### config.mk
export PLATFORM = ihp-sg13g2
export DESIGN_NAME = uart_frame_rx
export DESIGN_NICKNAME = d
export VERILOG_FILES = /design/src/rtl/uart_frame_rx.sv
export SDC_FILE = /design/constraint.sdc
export NUM_CORES = 1
export LEC_CHECK = 0
export BUFFER_PORTS_ARGS = -buffer_cell sg13g2_buf_2
export CAP_MARGIN = 20
export CORE_MARGIN = 25
export CORE_UTILIZATION = 50
export CTS_BUF_LIST = sg13g2_buf_4 sg13g2_buf_8
export CTS_CLUSTER_DIAMETER = 50
export DETAILED_ROUTE_END_ITERATION = 12
export PLACE_DENSITY = 0.7
export SYNTH_ARGS = -nofsm -noshare
export SYNTH_HDL_FRONTEND = slang
export SYNTH_SLANG_ARGS = --single-unit
### constraint.sdc
create_clock -name clk -period 1.3 [get_ports clk]
set_input_delay 0.195 -clock clk [delete_from_list [all_inputs] [get_ports clk]]
set_output_delay 0.195 -clock clk [all_outputs]
set_load 0.02 [all_outputs]
### src/rtl/uart_frame_rx.sv
// 8/N/1 UART receiver with a frame parser: 0x55, four little-endian payload
// bytes, 0xAA. Each good frame yields one 32-bit word with a one-cycle valid.
module uart_frame_rx #(
    parameter int CLK_FREQ     = 25000000,
    parameter int BAUD         = 115200,
    parameter int TIMEOUT_BITS = 32
) (
    input  logic        clk,
    input  logic        rst,
    input  logic        ftdi_txd,
    output logic [31:0] data,
    output logic        valid,
    output logic        err
);
    localparam int CLKS_PER_BIT = CLK_FREQ / BAUD;
    localparam int CW           = (CLKS_PER_BIT > 2) ? $clog2(CLKS_PER_BIT) : 1;
    localparam int TO_LIMIT     = TIMEOUT_BITS * CLKS_PER_BIT;
    localparam int TW           = $clog2(TO_LIMIT + 1);

    localparam logic [CW-1:0] HALF_LOAD = CW'(CLKS_PER_BIT / 2 - 1);
    localparam logic [CW-1:0] FULL_LOAD = CW'(CLKS_PER_BIT - 1);
    localparam logic [TW-1:0] TO_MAX    = TW'(TO_LIMIT);

    typedef enum logic [2:0] {
        RX_IDLE,
        RX_START,
        RX_DATA,
        RX_STOP,
        RX_RECOVER
    } rx_state_t;

    typedef enum logic [2:0] {
        FR_HUNT,
        FR_B0,
        FR_B1,
        FR_B2,
        FR_B3,
        FR_TAIL
    } fr_state_t;

    typedef struct packed {
        rx_state_t rx;
        fr_state_t fr;
    } dbg_t;

    logic            rx_meta;
    logic            rxs;
    rx_state_t       rx_state;
    logic [CW-1:0]   bit_cnt;
    logic [2:0]      bit_idx;
    logic [7:0]      rx_byte;
    logic            byte_stb;
    logic            byte_err;
    fr_state_t       fr_state;
    logic [31:0]     shift;
    logic [TW-1:0]   to_cnt;
    dbg_t            dbg;

    // Combined state view for external checkers; both FSMs decode through it.
    assign dbg = '{rx: rx_state, fr: fr_state};

    always_ff @(posedge clk) begin
        if (rst) begin
            rx_meta <= 1'b1;
            rxs     <= 1'b1;
        end else begin
            rx_meta <= ftdi_txd;
            rxs     <= rx_meta;
        end
    end

    always_ff @(posedge clk) begin
        if (rst) begin
            rx_state <= RX_IDLE;
            bit_cnt  <= '0;
            bit_idx  <= 3'd0;
            rx_byte  <= 8'h00;
            byte_stb <= 1'b0;
            byte_err <= 1'b0;
        end else begin
            byte_stb <= 1'b0;
            byte_err <= 1'b0;
            case (dbg.rx)
                RX_IDLE: begin
                    if (!rxs) begin
                        bit_cnt  <= HALF_LOAD;
                        rx_state <= RX_START;
                    end
                end
                RX_START: begin
                    if (bit_cnt != '0) begin
                        bit_cnt <= bit_cnt - 1'b1;
                    end else if (rxs) begin
                        rx_state <= RX_IDLE;
                    end else begin
                        bit_cnt  <= FULL_LOAD;
                        bit_idx  <= 3'd0;
                        rx_state <= RX_DATA;
                    end
                end
                RX_DATA: begin
                    if (bit_cnt != '0) begin
                        bit_cnt <= bit_cnt - 1'b1;
                    end else begin
                        rx_byte <= {rxs, rx_byte[7:1]};
                        bit_cnt <= FULL_LOAD;
                        if (bit_idx == 3'd7) begin
                            rx_state <= RX_STOP;
                        end else begin
                            bit_idx <= bit_idx + 3'd1;
                        end
                    end
                end
                RX_STOP: begin
                    if (bit_cnt != '0) begin
                        bit_cnt <= bit_cnt - 1'b1;
                    end else if (rxs) begin
                        byte_stb <= 1'b1;
                        rx_state <= RX_IDLE;
                    end else begin
                        byte_err <= 1'b1;
                        rx_state <= RX_RECOVER;
                    end
                end
                RX_RECOVER: begin
                    if (rxs) begin
                        rx_state <= RX_IDLE;
                    end
                end
                default: rx_state <= RX_IDLE;
            endcase
        end
    end

    // Byte events outrank the timeout; the counter restarts on every good byte.
    always_ff @(posedge clk) begin
        if (rst) begin
            fr_state <= FR_HUNT;
            shift    <= 32'h0;
            data     <= 32'h0;
            valid    <= 1'b0;
            err      <= 1'b0;
            to_cnt   <= '0;
        end else begin
            valid <= 1'b0;
            err   <= 1'b0;
            if (byte_err) begin
                err      <= 1'b1;
                fr_state <= FR_HUNT;
                to_cnt   <= '0;
            end else if (byte_stb) begin
                to_cnt <= '0;
                case (dbg.fr)
                    FR_HUNT: begin
                        if (rx_byte == 8'h55) begin
                            fr_state <= FR_B0;
                        end
                    end
                    FR_B0: begin
                        shift[7:0] <= rx_byte;
                        fr_state   <= FR_B1;
                    end
                    FR_B1: begin
                        shift[15:8] <= rx_byte;
                        fr_state    <= FR_B2;
                    end
                    FR_B2: begin
                        shift[23:16] <= rx_byte;
                        fr_state     <= FR_B3;
                    end
                    FR_B3: begin
                        shift[31:24] <= rx_byte;
                        fr_state     <= FR_TAIL;
                    end
                    FR_TAIL: begin
                        if (rx_byte == 8'hAA) begin
                            data  <= shift;
                            valid <= 1'b1;
                        end else begin
                            err <= 1'b1;
                        end
                        fr_state <= FR_HUNT;
                    end
                    default: fr_state <= FR_HUNT;
                endcase
            end else if (dbg.fr == FR_HUNT) begin
                to_cnt <= '0;
            end else if (to_cnt == TO_MAX) begin
                err      <= 1'b1;
                fr_state <= FR_HUNT;
                to_cnt   <= '0;
            end else begin
                to_cnt <= to_cnt + 1'b1;
            end
        end
    end
endmodule

### ihp-sg13g2_excerpts/config.mk
# From ihp-sg13g2/config.mk (excerpt)
# The design's config.mk overrides what is set with ?=.
export DONT_USE_CELLS += \
sg13g2_lgcp_1 \
sg13g2_sighold \
sg13g2_slgcp_1 \
sg13g2_dfrbp_2
export IO_PLACER_V ?= Metal2
export IO_PLACER_H ?= Metal3
export CORE_MARGIN ?= 17.5
export PLACE_DENSITY ?= 0.65
export MIN_ROUTING_LAYER    ?= Metal2
export MAX_ROUTING_LAYER    ?= Metal5
### ihp-sg13g2_excerpts/tech.lef
# From ihp-sg13g2/lef/sg13g2_tech.lef (excerpt)
LAYER Metal1
  TYPE ROUTING ;
  DIRECTION HORIZONTAL ;
  PITCH 0.42 ;
  WIDTH 0.16 ;
END Metal1
LAYER Metal2
  TYPE ROUTING ;
  DIRECTION VERTICAL ;
  PITCH 0.48 ;
  WIDTH 0.20 ;
END Metal2
LAYER Metal3
  TYPE ROUTING ;
  DIRECTION HORIZONTAL ;
  PITCH 0.42 ;
  WIDTH 0.20 ;
END Metal3
LAYER Metal4
  TYPE ROUTING ;
  DIRECTION VERTICAL ;
  PITCH 0.48 ;
  WIDTH 0.20 ;
END Metal4
LAYER Metal5
  TYPE ROUTING ;
  DIRECTION HORIZONTAL ;
  PITCH 0.42 ;
  WIDTH 0.20 ;
END Metal5
# From ihp-sg13g2/lef/sg13g2_stdcell.lef (excerpt)
SITE CoreSite
  CLASS CORE ;
  SIZE 0.48 BY 3.78 ;
END CoreSite
### ihp-sg13g2_excerpts/setRC.tcl
# From ihp-sg13g2/setRC.tcl (excerpt)
# Resistance in kohm and capacitance in pF, per um of wire. Final timing uses extracted values instead.
set_layer_rc -layer Metal2 -resistance 2.53519E-03 -capacitance 1.69121E-04
set_layer_rc -layer Metal3 -resistance 1.54329E-03 -capacitance 1.82832E-04
set_layer_rc -layer Metal4 -resistance 6.31424E-04 -capacitance 1.66454E-04
set_layer_rc -layer Metal5 -resistance 6.84051E-04 -capacitance 8.57431E-05
set_wire_rc -signal -resistance 2.07259E-03 -capacitance 1.73072E-04
set_wire_rc -clock -resistance 2.48603E-03 -capacitance 1.44812E-04
### ihp-sg13g2_excerpts/cells.lib
/* An excerpt, not the whole library; the values are those that the flow read. It holds, for a
   selection of cell families, the type with the most instances after synthesis of run 1. It also
   covers part of the worst setup path after layout of run 1. Some of that path's arcs have their
   delay table, with only the index points near the path's slews and loads. The other tables are
   samples, cut to their first index points. Everything else is left out. */
/* ihp-sg13g2/lib/sg13g2_stdcell_typ_1p20V_25C.lib */
library (sg13g2_stdcell_typ_1p20V_25C) {
  delay_model : table_lookup;
  capacitive_load_unit (1,pf);
  leakage_power_unit : "1pW";
  time_unit : "1ns";
  voltage_unit : "1V";
  input_threshold_pct_fall : 50;
  input_threshold_pct_rise : 50;
  nom_temperature : 25;
  nom_voltage : 1.2;
  output_threshold_pct_fall : 50;
  output_threshold_pct_rise : 50;
  slew_lower_threshold_pct_fall : 20;
  slew_lower_threshold_pct_rise : 20;
  slew_upper_threshold_pct_fall : 80;
  slew_upper_threshold_pct_rise : 80;
  operating_conditions (sg13g2_stdcell_typ_1p20V_25C) {
    process : 1;
    temperature : 25;
    voltage : 1.2;
  }
  lu_table_template (TIMING_DELAY_7x7ds1) {
    variable_1 : input_net_transition;
    variable_2 : total_output_net_capacitance;
  }
  power_lut_template (passive_POWER_7x1ds1) {
    variable_1 : input_transition_time;
  }
  cell (sg13g2_a21oi_1) {
    area : 9.072;
    cell_leakage_power : 114.477;
    pin (Y) {
      direction : "output";
      function : "!((A1*A2)+B1)";
    }
    pin (A1) {
      direction : "input";
      capacitance : 0.00301392;
      rise_capacitance : 0.00298592;
      fall_capacitance : 0.00304192;
    }
    pin (A2) {
      direction : "input";
      capacitance : 0.00304949;
      rise_capacitance : 0.00309582;
      fall_capacitance : 0.00300316;
    }
    pin (B1) {
      direction : "input";
      capacitance : 0.00287829;
      rise_capacitance : 0.0029488;
      fall_capacitance : 0.00280779;
    }
  }
  cell (sg13g2_buf_2) {
    area : 9.072;
    pin (X) {
      direction : "output";
      function : "A";
      timing () {
        related_pin : "A";
        timing_sense : positive_unate;
        timing_type : combinational;
        cell_fall (TIMING_DELAY_7x7ds1) {
          index_1 ("0.0186, 0.0966");
          index_2 ("0.001, 0.0468, 0.078");
          values ( \
            "0.0610477, 0.122568, 0.157706", \
            "0.0973287, 0.160149, 0.195372" \
          );
        }
      }
    }
    pin (A) {
      direction : "input";
      capacitance : 0.00261926;
      rise_capacitance : 0.002663;
      fall_capacitance : 0.00257552;
    }
  }
  cell (sg13g2_buf_8) {
    area : 23.5872;
    cell_leakage_power : 692.69;
    pin (X) {
      direction : "output";
      function : "A";
    }
    pin (A) {
      direction : "input";
      capacitance : 0.00856578;
      rise_capacitance : 0.00870885;
      fall_capacitance : 0.00842272;
    }
  }
  cell (sg13g2_dfrbpq_1) {
    area : 48.9888;
    cell_leakage_power : 510.516;
    pin (Q) {
      direction : "output";
      function : "IQ";
      timing () {
        related_pin : "CLK";
        timing_sense : non_unate;
        timing_type : rising_edge;
        cell_fall (TIMING_DELAY_7x7ds1) {
          index_1 ("0.0186, 0.0966, 0.174");
          index_2 ("0.001, 0.0234");
          values ( \
            "0.154285, 0.209118", \
            "0.191894, 0.246853", \
            "0.217177, 0.272107" \
          );
        }
      }
    }
    pin (CLK) {
      direction : "input";
      capacitance : 0.00276968;
      rise_capacitance : 0.00296935;
      fall_capacitance : 0.00253673;
      internal_power () {
        rise_power (passive_POWER_7x1ds1) {
          index_1 ("0.0186, 0.0966");
          values ( \
            "0.0110468, 0.0106605" \
          );
        }
      }
    }
    pin (D) {
      direction : "input";
      capacitance : 0.00141962;
      rise_capacitance : 0.00140953;
      fall_capacitance : 0.00142972;
    }
    pin (RESET_B) {
      direction : "input";
      capacitance : 0.00508666;
      rise_capacitance : 0.00509659;
      fall_capacitance : 0.00507838;
    }
    ff (IQ,IQN) {
      clear : "RESET_B'";
      clocked_on : "CLK";
      next_state : "D";
    }
  }
  cell (sg13g2_nand2_1) {
    area : 7.2576;
    cell_leakage_power : 81.2456;
    pin (Y) {
      direction : "output";
      function : "!(A*B)";
    }
    pin (A) {
      direction : "input";
      capacitance : 0.00288593;
      rise_capacitance : 0.00292764;
      fall_capacitance : 0.00284422;
    }
    pin (B) {
      direction : "input";
      capacitance : 0.00297812;
      rise_capacitance : 0.00309603;
      fall_capacitance : 0.0028602;
    }
  }
  cell (sg13g2_nand2_2) {
    area : 10.8864;
    pin (Y) {
      direction : "output";
      function : "!(A*B)";
      timing () {
        related_pin : "B";
        timing_sense : negative_unate;
        timing_type : combinational;
        cell_fall (TIMING_DELAY_7x7ds1) {
          index_1 ("0.0186, 0.0966, 0.174");
          index_2 ("0.001, 0.0468");
          values ( \
            "0.0335398, 0.133185", \
            "0.0573555, 0.170153", \
            "0.0707263, 0.201703" \
          );
        }
      }
    }
    pin (A) {
      direction : "input";
      capacitance : 0.00559162;
      rise_capacitance : 0.00568422;
      fall_capacitance : 0.00549903;
    }
    pin (B) {
      direction : "input";
      capacitance : 0.00571313;
      rise_capacitance : 0.00595231;
      fall_capacitance : 0.00547395;
    }
  }
  cell (sg13g2_nor2_1) {
    area : 7.2576;
    cell_leakage_power : 82.9235;
    pin (Y) {
      direction : "output";
      function : "!(A+B)";
    }
    pin (A) {
      direction : "input";
      capacitance : 0.00304068;
      rise_capacitance : 0.00301218;
      fall_capacitance : 0.00306918;
    }
    pin (B) {
      direction : "input";
      capacitance : 0.00291906;
      rise_capacitance : 0.00299277;
      fall_capacitance : 0.00284534;
    }
  }
  cell (sg13g2_nor2b_1) {
    area : 9.072;
    pin (Y) {
      direction : "output";
      function : "!(A+!B_N)";
      timing () {
        related_pin : "B_N";
        timing_sense : positive_unate;
        timing_type : combinational;
        cell_rise (TIMING_DELAY_7x7ds1) {
          index_1 ("0.0186, 0.0966, 0.174");
          index_2 ("0.001, 0.0234, 0.039");
          values ( \
            "0.0718906, 0.203199, 0.292994", \
            "0.105429, 0.236985, 0.327056", \
            "0.126989, 0.258726, 0.348764" \
          );
        }
      }
    }
    pin (A) {
      direction : "input";
      capacitance : 0.00292348;
      rise_capacitance : 0.00299738;
      fall_capacitance : 0.00284958;
    }
    pin (B_N) {
      direction : "input";
      capacitance : 0.00226593;
      rise_capacitance : 0.00229613;
      fall_capacitance : 0.00223574;
    }
  }
}
# [After elaboration in Yosys (flattened, before gate mapping)]
# Index checks and enable logic that the tools add are counted.
[word_totals] regBits=108 input_bits=3 out_inout_bits=34
[op_classes] addsub=3 eq_ne=25 n_mux=34 bitwise=5 reduce_logical=20
[op_table] operator="two-way mux 3 bit" n=15
[op_table] operator="two-way mux 8 bit" n=5
[op_table] operator="case mux 8 bit (4 select lines)" n=1
[op_table] operator="case mux 3 bit (5 select lines)" n=2
[op_table] operator="inequality test 2 bit, second input constant" n=11
[op_table] operator="AND reduction 3 bit" n=5
[op_table] operator="adder 13 x 1 -> 13 bit, second input constant" n=1
[op_table] operator="== test 13 bit, second input constant" n=1
[op_table] operator="== test 3 x 2 -> 1 bit, second input constant" n=4
[op_table] operator="== test 3 bit, second input constant" n=4
[op_table] operator="two-way mux 1 bit" n=9
[op_table] operator="== test 8 x 7 -> 1 bit, second input constant" n=1
[op_table] operator="== test 8 bit, second input constant" n=1
[op_table] operator="AND reduction 4 bit" n=2
[op_table] operator="nonzero test 8 bit" n=1
[op_table] operator="subtractor 8 x 1 -> 8 bit, second input constant" n=1
[op_table] operator="== test 3 x 1 -> 1 bit, second input constant" n=2
[op_table] operator="zero test 3 bit" n=2
[op_table] operator="case mux 3 bit (2 select lines)" n=1
[op_table] operator="AND reduction 6 bit" n=1
[op_table] operator="inverter 1 bit" n=5
[op_table] operator="AND reduction 5 bit" n=1
[op_table] operator="OR reduction 5 bit" n=1
[op_table] operator="nonzero test 2 bit" n=2
[op_table] operator="other kinds (8)" n=8

# [Depth between registers and ports, before layout]
# Gate-level depths: netlist of run 1.
[depth] depth_word=5 ltp_mapped=9 mapped_depth_nobuf=5

# [Least setup slack after synthesis of run 1]
# OpenSTA, ideal clock, no wires.
[synth_timing] path_kind="register to register" startpoint="register to_cnt[0]" endpoint="register to_cnt[10]" setup_ps=118 t_arrival_ps=985 t_required_ps=1182 setup_slack_ps=197 path_stages_with_launch=10 n_path_buf=4 path_cell_list="dfrbpq_1 -> buf_8 -> nor4_2 -> nand4_1 -> or4_1 -> buf_4 -> nand3_1 -> buf_4 -> buf_8 -> nor2_1"
[synth_between] elab_chain_len=2 elab_cells_between_ends=3
[synth_lines] item="start, declared" line_no="56" source="logic [TW-1:0] to_cnt;"
[synth_lines] item="start signal, assigned" line_no="193" source="to_cnt <= to_cnt + 1'b1;"
[synth_lines] item="branches (longest 2 deep; another with adder 13 x 1 -> 13 bit)"
# Several ways; the timed one is not identified.
# A chain may end at the register's enable or synchronous reset.

# [Final worst setup path of run 1]
[layout_timing] startpoint="register bit_cnt[4]" endpoint="register rx_byte[1]"
[layout_between] elab_chain_len=3
[layout_lines] item="start, declared" line_no="49" source="logic [CW-1:0] bit_cnt;"
[layout_lines] item="start signal, assigned" line_no="92" source="bit_cnt <= bit_cnt - 1'b1;"
[layout_lines] item="start signal, assigned" line_no="103" source="bit_cnt <= bit_cnt - 1'b1;"
[layout_lines] item="start signal, assigned" line_no="116" source="bit_cnt <= bit_cnt - 1'b1;"
[layout_lines] item="nonzero test 8 bit" line_no="102" source="if (bit_cnt != '0) begin"
[layout_lines] item="inverter 1 bit (no line)"
[layout_lines] item="AND reduction 2 bit (no line)"
[layout_lines] item="end signal, assigned" line_no="105" source="rx_byte <= {rxs, rx_byte[7:1]};"
[layout_lines] item="end, declared" line_no="51" source="logic [7:0] rx_byte;"
# Every way passes these cells.

# [The excerpt's cells in the synthesized netlist of run 1]
[synth_cells_by_type] lib_cell="dfrbpq_1" n=108 total_area_um2=5290.8
[synth_cells_by_type] lib_cell="nand2_1" n=90 total_area_um2=653.2
[synth_cells_by_type] lib_cell="a21oi_1" n=49 total_area_um2=444.5
[synth_cells_by_type] lib_cell="nand2_2" n=31 total_area_um2=337.5
[synth_cells_by_type] lib_cell="nor2_1" n=25 total_area_um2=181.4
[synth_cells_by_type] lib_cell="buf_8" n=17 total_area_um2=401.0
[synth_cells_by_type] lib_cell="nor2b_1" n=14 total_area_um2=127.0
[synth_cells_by_type] lib_cell="buf_2" n=6 total_area_um2=54.4
[synth_cells_by_type] lib_cell="other types (26)" n=208 total_area_um2=2487.5
[synth_cells_by_type] lib_cell="total" n=548 total_area_um2=9977.3

# [Cell delays on the worst setup path of the routed design of run 1]
# Extracted parasitics: loads include the wires, and delays are computed at the effective capacitance, not at the whole load.
[layout_path_start] path_kind="register to register" launch_clock_arrival_ns=0.2289
[layout_path_arcs] lib_cell="dfrbpq_1" pins="CLK->Q" edges="rise->fall" wire_delay_in_ns=0.0000 in_slew_ns=0.0347 fanout=5 load_cap_pF=0.0215 cell_delay_ns=0.2120
[layout_path_arcs] lib_cell="nor4_2" pins="B->Y" edges="fall->rise" wire_delay_in_ns=0.0002 in_slew_ns=0.0735 fanout=4 load_cap_pF=0.0187 cell_delay_ns=0.2308
[layout_path_arcs] lib_cell="and3_1" pins="C->X" edges="rise->rise" wire_delay_in_ns=0.0001 in_slew_ns=0.2110 fanout=4 load_cap_pF=0.0194 cell_delay_ns=0.2244
[layout_path_arcs] lib_cell="nand2_2" pins="B->Y" edges="rise->fall" wire_delay_in_ns=0.0001 in_slew_ns=0.0960 fanout=4 load_cap_pF=0.0154 cell_delay_ns=0.0924
[layout_path_arcs] lib_cell="buf_2" pins="A->X" edges="fall->fall" wire_delay_in_ns=0.0002 in_slew_ns=0.0686 fanout=3 load_cap_pF=0.0194 cell_delay_ns=0.1092
[layout_path_arcs] lib_cell="mux2_1" pins="S->X" edges="fall->rise" wire_delay_in_ns=0.0002 in_slew_ns=0.0425 fanout=1 load_cap_pF=0.0029 cell_delay_ns=0.1317
[layout_path_arcs] lib_cell="nor2b_1" pins="B_N->Y" edges="rise->rise" wire_delay_in_ns=0.0000 in_slew_ns=0.0387 fanout=1 load_cap_pF=0.0028 cell_delay_ns=0.0911
[layout_capture] t_arrival_ns=1.3214 t_required_ns=1.4002 setup_slack_ns=0.0788

==> results of run 1 <==
[cells by family (layout without fill, tap and decap cells)]
| family | count (synthesis) | after routing | synth area share |
|---|---|---|---|
| other | 1 | 108 | 0.000727 |
| and+or+nand+nor | 258 | 258 | 0.235 |
| AOI/OAI and AO/OA | 99 | 99 | 0.113 |
| buffers and inverters | 60 | 136 | 0.0855 |
| DFF | 108 | 108 | 0.530 |
| muxes | 9 | 9 | 0.0164 |
| xor gates and xnor gates | 13 | 13 | 0.0189 |
[synth_stat cells, types with 12 or more instances]
master    count  area (sq um)
dfrbpq_1    108          5290
nand2_1      90           653
a21oi_1      49           445
nand2b_1     34           308
a21oi_2      32           464
nand2_2      31           337
nor2_1       25           181
buf_8        17           401
inv_1        16          87.1
nand3_1      14           127
nor2b_1      14           127
buf_1        12          87.1
[cell type report]
type                    count  share of cell area
clock buffers              17              0.0354
inverters                  16             0.00769
tie cells                 108              0.0692
repair buffers             99              0.0804
flip-flops and latches    108               0.467
multi-input cells         379               0.338
clock inverters             4             0.00192
[sequential cells by signal, indices dropped and copies added (netlist names)]
| name | flops |
|---|---|
| to_cnt | 13 |
| shift | 32 |
| rx_meta | 1 |
| data | 32 |
| byte_err | 1 |
| rxs | 1 |
| rx_byte | 8 |
| bit_idx | 3 |
| byte_stb | 1 |
| fr_state | 3 |
| rx_state | 3 |
| err | 1 |
| valid | 1 |
| bit_cnt | 8 |
[path summary, 6_finish.rpt]
kind | endpoint | depth (start not counted)
worst max-delay path | rx_byte[1] | 6
worst min-delay path | rx_meta | 2
worst max register to register | rx_byte[1] | 6
worst min register to register | rxs | 1
[per-stage QoR]
stage / hold slack [ns] / instance area, sq um / cells
6_report: 0.132 / 11300 / 731
3_5_place_dp: 0.272 / 10800 / 703
4_1_cts: 0.119 / 11200 / 724
5_1_grt: 0.115 / 11300 / 731
2_1_floorplan: 0.264 / 10800 / 655
3_3_place_gp: 0.269 / 10800 / 703
[what timing repair did]
| item | in CTS | in global routing |
|---|---|---|
| setup buffers | 0 | 7 |
| endpoints found under the setup margin | 0 | 28 |
| gates resized for setup | 0 | 4 |
[per-layer routing]
metal | GRT usage | share of wire
Metal2 | 0.149 | 0.57
Metal3 | 0.0901 | 0.42
Metal4 | 0 | 0.012
Metal5 | 0 | 0
[power breakdown]
group | switching [mW] | internal [mW]
logic | 0.172 | 0.0861
clock network | 0.798 | 0.963
registers | 0.0179 | 4.52
total | 0.988 | 5.57
[critical path: stages (launching register included)]
cell,delay [ns]
dfrbpq_1,0.21
nor4_2,0.23
and3_1,0.22
nand2_2,0.09
buf_2,0.11
mux2_1,0.13
nor2b_1,0.09
==> impl_metrics.py, run 1 <==
metrics = {
    "clock_tree": {
        "ctsRootBufferMaster": "buf_8",
        "cts_tree": "done",
        "numCtsBuffers": 17,
        "cts_hold_buf": 0,
        "clk_latency_ns": 0.23,
        "path_clk_slew_ns": 0.03,
        "cts_sinks": 108,
        "cts.path.max_buffers": 2,
        "h-tree-depth": 4,
    },
    "layout": {
        "fillers": 1026,
        "regArea_sq_um": 5290,
        "multi_input_area_sq_um": 3830,
        "diodes": 0,
        "num-nets-final": 732,
        "layout_common_cells": "108 x dfrbpq_1, 108 x tiehi, 90 x nand2_1",
        "area_delta_synth_final_pct": 13.5,
        "post-route-util": 0.592,
        "layout-drive-gt1-share": 0.215,
    },
    "floorplanning": {
        "initial_core_util": 0.521,
        "num_io_pins": 37,
        "core_sq_um": 19100,
        "die-area_sq_um": 36600,
        "die_x_um": 191,
        "placementRows": 36,
        "taps": 0,
        "die_h_um": 191,
    },
    "timing": {
        "worstMarginPinSlew_ns": 0.382,
        "finalHoldViolations": 0,
        "skew_ns": 0.00567,
        "drv_fanout": 1,
        "period_minus_slack_ns": 1.22,
        "setup_slack_ns": 0.0788,
        "post-route-period-util": 0.939,
        "drv_slew": 0,
        "grt_setup_unrepaired": "false",
        "tns_ns": 0,
        "setup_viol": 0,
        "slew_headroom": 0.848,
        "max_freq_ghz": 0.819,
    },
    "yosys": {
        "ys_seq_area_frac": 0.530,
        "synthFlopType": "dfrbpq_1",
        "ys_warn_count": 1,
        "avgSynthCellArea_sq_um": 18.2,
        "synth_cells": 548,
        "syn-cell-area_sq_um": 9980,
        "synth.distinct_cells": 34,
        "ys_ff_latch": 108,
    },
    "worst_setup_path": {
        "path_class": "register to register",
        "path_max_fanout": 5,
        "cp-startpoint": "bit_cnt[4]",
        "start_kind": "register",
        "critPathCaptureType": "register",
        "crit-reg2reg-launch": "bit_cnt[4]",
        "critPathArrivalTime_ns": 1.32,
        "worstPathRequired_ns": 1.40,
        "reg2reg_slack_ns": 0.08,
    },
    "drt": {
        "drt_iter0_drc": 175,
        "wl_metal4_um": 182,
        "viasPerCell": 5.27,
        "drt_pre_antenna_iters": 4,
        "drc": 0,
        "wl_metal3_um": 6350,
        "wl_metal2_um": 8660,
        "avgRoutedWirePerCell_um": 20.8,
        "drt-total-wl_um": 15200,
        "drtAntennaViolNets": 0,
        "vias": 3853,
    },
    "pwr": {
        "powerDensity_nw_per_um2": 579,
        "power_mw": 6.56,
        "ir_worst_vdd_uv": 21900,
        "p_leak_nw": 537,
    },
    "place": {
        "pre_cts_ws_ns": 0.0183,
        "io_buffers": 36,
        "gp_congestion": 0.494,
        "hpwl_um": 11400,
    },
    "global_routing": {
        "first_global_vias": 4136,
        "grt_overflow": 0,
        "grt_pass1_wl_um": 25300,
        "grtUsageTotal": 0.0582,
        "grt_max_degree": 17,
        "antenna_found_initial": 0,
    },
    "min_path": {
        "hp-start": "ftdi_txd",
        "hold_class": "input port to register",
    },
    "outcome": {
        "outcome": "complete, but fails checks",
        "violations": "max-fanout violations",
    },
    "run": {
        "maxCapViolCount": 0,
    },
}
(Power assumes the default switching activity.)
==> run 2, diff against run 1 <==
- clock period: 1.3 -> 1.2 ns (I/O delays scaled with it)
==> run 2 against run 1 <==
Highest routed layer unchanged; critical path type unchanged; global-route usage barely moved; core utilization rose by 1.0 points; cell area rose by 1.7%; the flow still finishes with violations (max-fanout violations); final cell count rose by 1.2%.
==> impl_metrics.py, run 2 (synthesis results as in run 1) <==
metrics = {
    "outcome": {
        "outcome": "complete, but fails checks",
        "violations": "max-fanout violations",
    },
    "global_routing": {
        "grt_max_degree": 17,
        "grt_pass1_wl_um": 25000,
        "grtUsageTotal": 0.0585,
        "grt_overflow": 0,
        "antenna_found_initial": 0,
        "first_global_vias": 4066,
    },
    "drt": {
        "viasPerCell": 5.29,
        "drt-total-wl_um": 15300,
        "wl_metal4_um": 310,
        "top_layer": "Metal4",
        "wl_metal2_um": 8730,
        "drt_pre_antenna_iters": 4,
        "drt_iter0_drc": 154,
        "wl_metal3_um": 6240,
        "drtAntennaViolNets": 0,
        "drc": 0,
        "vias": 3913,
        "avgRoutedWirePerCell_um": 20.6,
    },
    "timing": {
        "worstMarginPinSlew_ns": 0.331,
        "drv_slew": 0,
        "period_minus_slack_ns": 1.16,
        "setup_viol": 0,
        "tns_ns": 0,
        "setup_slack_ns": 0.0430,
        "grt_setup_unrepaired": "true",
        "drv_fanout": 1,
        "slew_headroom": 0.868,
        "skew_ns": 0.00963,
        "finalHoldViolations": 0,
        "post-route-period-util": 0.964,
        "max_freq_ghz": 0.864,
    },
    "clock_tree": {
        "cts_tree": "done",
        "numCtsBuffers": 17,
        "cts_sinks": 108,
        "ctsRootBufferMaster": "buf_8",
        "cts.path.max_buffers": 2,
        "cts_hold_buf": 0,
        "h-tree-depth": 4,
        "clk_latency_ns": 0.24,
        "path_clk_slew_ns": 0.03,
    },
    "place": {
        "hpwl_um": 11400,
        "pre_cts_ws_ns": 0.0189,
        "gp_congestion": 0.498,
        "io_buffers": 36,
    },
    "layout": {
        "multi_input_area_sq_um": 3850,
        "regArea_sq_um": 5290,
        "area_delta_synth_final_pct": 15.4,
        "layout_common_cells": "108 x tiehi, 106 x dfrbpq_1, 86 x nand2_1",
        "fillers": 1021,
        "num-nets-final": 741,
        "diodes": 0,
        "layout_commonest_cell": "tiehi",
        "layout-drive-gt1-share": 0.228,
        "largestRegisters": "data (32), shift (32), to_cnt (13)",
    },
    "floorplanning": {
        "die_x_um": 191,
        "placementRows": 36,
        "die_h_um": 191,
        "num_io_pins": 37,
        "initial_core_util": 0.521,
        "core_sq_um": 19100,
        "taps": 0,
        "die-area_sq_um": 36600,
    },
    "pwr": {
        "p_leak_nw": 529,
        "ir_worst_vdd_uv": 24200,
        "powerDensity_nw_per_um2": 615,
    },
    "worst_setup_path": {
        "cp-startpoint": "fr_state[1]",
        "worstPathRequired_ns": 1.30,
        "critPathCaptureType": "register",
        "crit-reg2reg-launch": "fr_state[1]",
        "start_kind": "register",
        "critPathArrivalTime_ns": 1.26,
        "path_max_fanout": 8,
        "path_class": "register to register",
    },
    "run": {
        "maxCapViolCount": 0,
    },
    "min_path": {
        "hp-start": "ftdi_txd",
        "hold_class": "input port to register",
    },
}
==> run 2: changes by cell type in the layout (fill, tap and decap cells not counted), moves of 2 or more <==
| cell | before | now |
|---|---|---|
| nand2_2 | 31 | 35 |
| buf_1 | 41 | 45 |
| nand2_1 | 90 | 86 |
| buf_4 | 8 | 4 |
| dfrbpq_2 | 0 | 2 |
| dfrbpq_1 | 108 | 106 |
| buf_8 | 20 | 28 |
==> run 2: worst paths after layout <==
kind,end,slack [ns],cells past startpoint
setup reg to reg,data[24],0.04,8
hold / removal,rx_meta,0.11,2
setup / recovery,data[24],0.04,8
hold reg to reg,rxs,0.28,1
==> run 2: stage by stage <==
| stage | instances | util | hold slack [ns] | total power [mW] | cell area, sq um |
|---|---|---|---|---|---|
| floorplan | 655 | - | 0.264 | 5.19 | 10800 |
| global placement | 706 | 0.567 | 0.268 | 5.22 | 10900 |
| detailed placement | 706 | 0.567 | 0.278 | 5.23 | 10900 |
| CTS | 727 | 0.589 | 0.0944 | 7.12 | 11300 |
| global route | 740 | 0.602 | 0.0960 | 7.31 | 11500 |
| finish | 740 | 0.602 | 0.112 | 7.08 | 11500 |
==> run 2: power by group <==
part           switching (mW)  internal (mW)
sequential             0.0185           4.90
clock                   0.821           1.04
combinational           0.191          0.105
total                    1.03           6.05
==> run 2: layout make-up <==
cell class,instances,area share
flip-flops and latches,108,0.460
multi-input cells,379,0.334
repair buffers,108,0.0937
tie cells,108,0.0681
clock buffers,17,0.0348
inverters,16,0.00756
clock inverters,4,0.00189
==> run 2: critical path: stages, from the launching register on <==
cell	delay, ns
dfrbpq_1	0.20
nand2b_2	0.17
nor2_2	0.10
nand4_1	0.16
buf_2	0.12
buf_8	0.09
buf_8	0.08
nand2_1	0.05
a21oi_2	0.06
==> run 2: what timing repair did <==
item	CTS	global route
resized for setup	0	26
setup buffers	0	14
endpoints found under the setup margin	0	68
==> run 2: per-layer routing <==
metal / vias to the layer above / track usage
Metal1: 2169 / -
Metal2: 1689 / 0.153
Metal3: 55 / 0.0870
Metal4: 0 / 0.00207
Metal5: - / 0
==> run 3, diff against run 2 <==
- CORE_MARGIN: 25 -> 20
==> run 3 against run 2 <==
The flow still finishes with violations (max-fanout violations); clock power barely moved; worst setup slack got worse by 0.026 ns; first-iteration DRC count rose by 18%; fmax fell by 2.2%; register-to-register slack got worse by 0.03 ns; wire length fell by 5.4%; sequential share of layout area rose by 0.41 points; power barely moved; core utilization fell by 0.51 points; clock skew fell by 0.0066 ns; critical endpoint is now data[7]; highest routed layer unchanged.
==> impl_metrics.py, run 3 (synthesis results as in run 1) <==
metrics = {
    "floorplanning": {
        "num_io_pins": 37,
        "core_sq_um": 19100,
        "die_h_um": 181,
        "die_x_um": 181,
        "placementRows": 36,
        "die-area_sq_um": 32900,
        "taps": 0,
        "initial_core_util": 0.521,
    },
    "clock_tree": {
        "path_clk_slew_ns": 0.03,
        "clk_latency_ns": 0.23,
        "cts_sinks": 108,
        "cts_hold_buf": 0,
        "numCtsBuffers": 17,
        "h-tree-depth": 4,
        "cts_tree": "done",
        "ctsRootBufferMaster": "buf_8",
        "cts.path.max_buffers": 2,
    },
    "min_path": {
        "whs_path_depth": 2,
        "min_to": "rx_meta",
        "hp-start": "ftdi_txd",
        "hold_class": "input port to register",
    },
    "layout": {
        "instances_no_fill": 733,
        "largestRegisters": "data (32), shift (32), to_cnt (13)",
        "layout-drive-gt1-share": 0.220,
        "area_delta_synth_final_pct": 14.5,
        "post-route-util": 0.597,
        "num-nets-final": 734,
        "layout_common_cells": "108 x tiehi, 105 x dfrbpq_1, 89 x nand2_1",
        "fin_area_sq_um": 11400,
        "layout_commonest_cell": "tiehi",
        "diodes": 0,
    },
    "timing": {
        "grt_setup_unrepaired": "true",
        "post-route-period-util": 0.986,
        "max_freq_ghz": 0.846,
        "drv_fanout": 1,
        "tns_ns": 0,
        "slew_headroom": 0.887,
        "skew_ns": 0.00305,
        "drv_slew": 0,
        "period_minus_slack_ns": 1.18,
        "finalHoldViolations": 0,
        "whs_ns": 0.110,
        "setup_slack_ns": 0.0173,
        "worstMarginPinSlew_ns": 0.282,
        "setup_viol": 0,
    },
    "worst_setup_path": {
        "path_class": "register to register",
        "crit_top_cell": "buf_8",
        "start_kind": "register",
        "r2r_cells": 8,
        "path_max_fanout": 8,
        "critPathCaptureType": "register",
        "worstPathRequired_ns": 1.30,
        "critPathArrivalTime_ns": 1.29,
        "crit-reg2reg-launch": "rx_byte[4]",
        "path_cells": "nand2b_1, nor4_2, buf_1, and4_1, buf_8, buf_8, nand2_2, a21oi_2",
        "reg2reg_slack_ns": 0.02,
        "slowest_delay_ns": 0.19,
        "reg2reg_to": "data[7]",
        "slowest_stage": "dfrbpq_2",
    },
    "place": {
        "gp_congestion": 0.515,
        "placedInstanceArea_sq_um": 10800,
        "pre_cts_ws_ns": -0.0375,
        "io_buffers": 36,
        "dp.cells": 706,
        "hpwl_um": 10900,
    },
    "global_routing": {
        "first_global_vias": 4033,
        "grt_max_degree": 17,
        "grt_pass1_wl_um": 23900,
        "grtUsageTotal": 0.0610,
        "grt_overflow": 0,
        "antenna_found_initial": 0,
    },
    "drt": {
        "viasPerCell": 5.24,
        "drt_iter0_drc": 182,
        "avgRoutedWirePerCell_um": 19.7,
        "drt-total-wl_um": 14500,
        "drt_pre_antenna_iters": 4,
        "drtAntennaViolNets": 0,
        "vias": 3844,
        "drc": 0,
    },
    "pwr": {
        "power_mw": 7.08,
        "powerDensity_nw_per_um2": 620,
        "ir_worst_vdd_uv": 12300,
        "p_leak_nw": 530,
    },
    "outcome": {
        "outcome": "complete, but fails checks",
        "violations": "max-fanout violations",
    },
    "run": {
        "maxCapViolCount": 0,
    },
}
==> run 3: critical path: cells and delay by family (launching register included) <==
family,cells,cell delay [ns]
flops,1,0.19
simple gates,4,0.50
compound gates,1,0.06
buf+inv,3,0.32
==> run 3: metal layers <==
metal	wire, um	GRT usage	share of wire	vias to the layer above
Metal1	-	-	-	2159
Metal2	8340	0.161	0.58	1637
Metal3	5830	0.0894	0.40	48
Metal4	288	0.00177	0.020	0
Metal5	0	0	0	-
==> run 3: worst max path at each step <==
stage               depth (start not counted)  slack (ns)          to        from
floorplan                                   9         0.1  to_cnt[10]   to_cnt[0]
global placement                            7       -0.02    data[24]  rx_byte[6]
detailed placement                          7       -0.04    data[28]  rx_byte[6]
CTS                                         5       0.006  rx_byte[7]  bit_cnt[3]
global route                                8       -0.05     data[7]  rx_byte[4]
finish                                      8        0.02     data[7]  rx_byte[4]
==> run 3: area by class of cell <==
cell class,instances,area [sq um]
timing repair buffer,101,996
tie,108,784
sequential,108,5300
multi-input combinational,379,3830
fill,1043,7720
clock buffer,17,401
inverter,16,87.1
clock inverter,4,21.8
==> run 3: where the power goes <==
part | internal, mW | switching [mW] | total [mW]
clock | 1.04 | 0.831 | 1.87
combinational | 0.0995 | 0.185 | 0.284
sequential | 4.90 | 0.0181 | 4.92
total | 6.04 | 1.03 | 7.08
==> run 3: timing repair <==
action / in CTS / in global routing
setup endpoints to repair: 20 / 56
setup buffers: 1 / 5
resized for setup: 0 / 22
pin swaps: 1 / 6
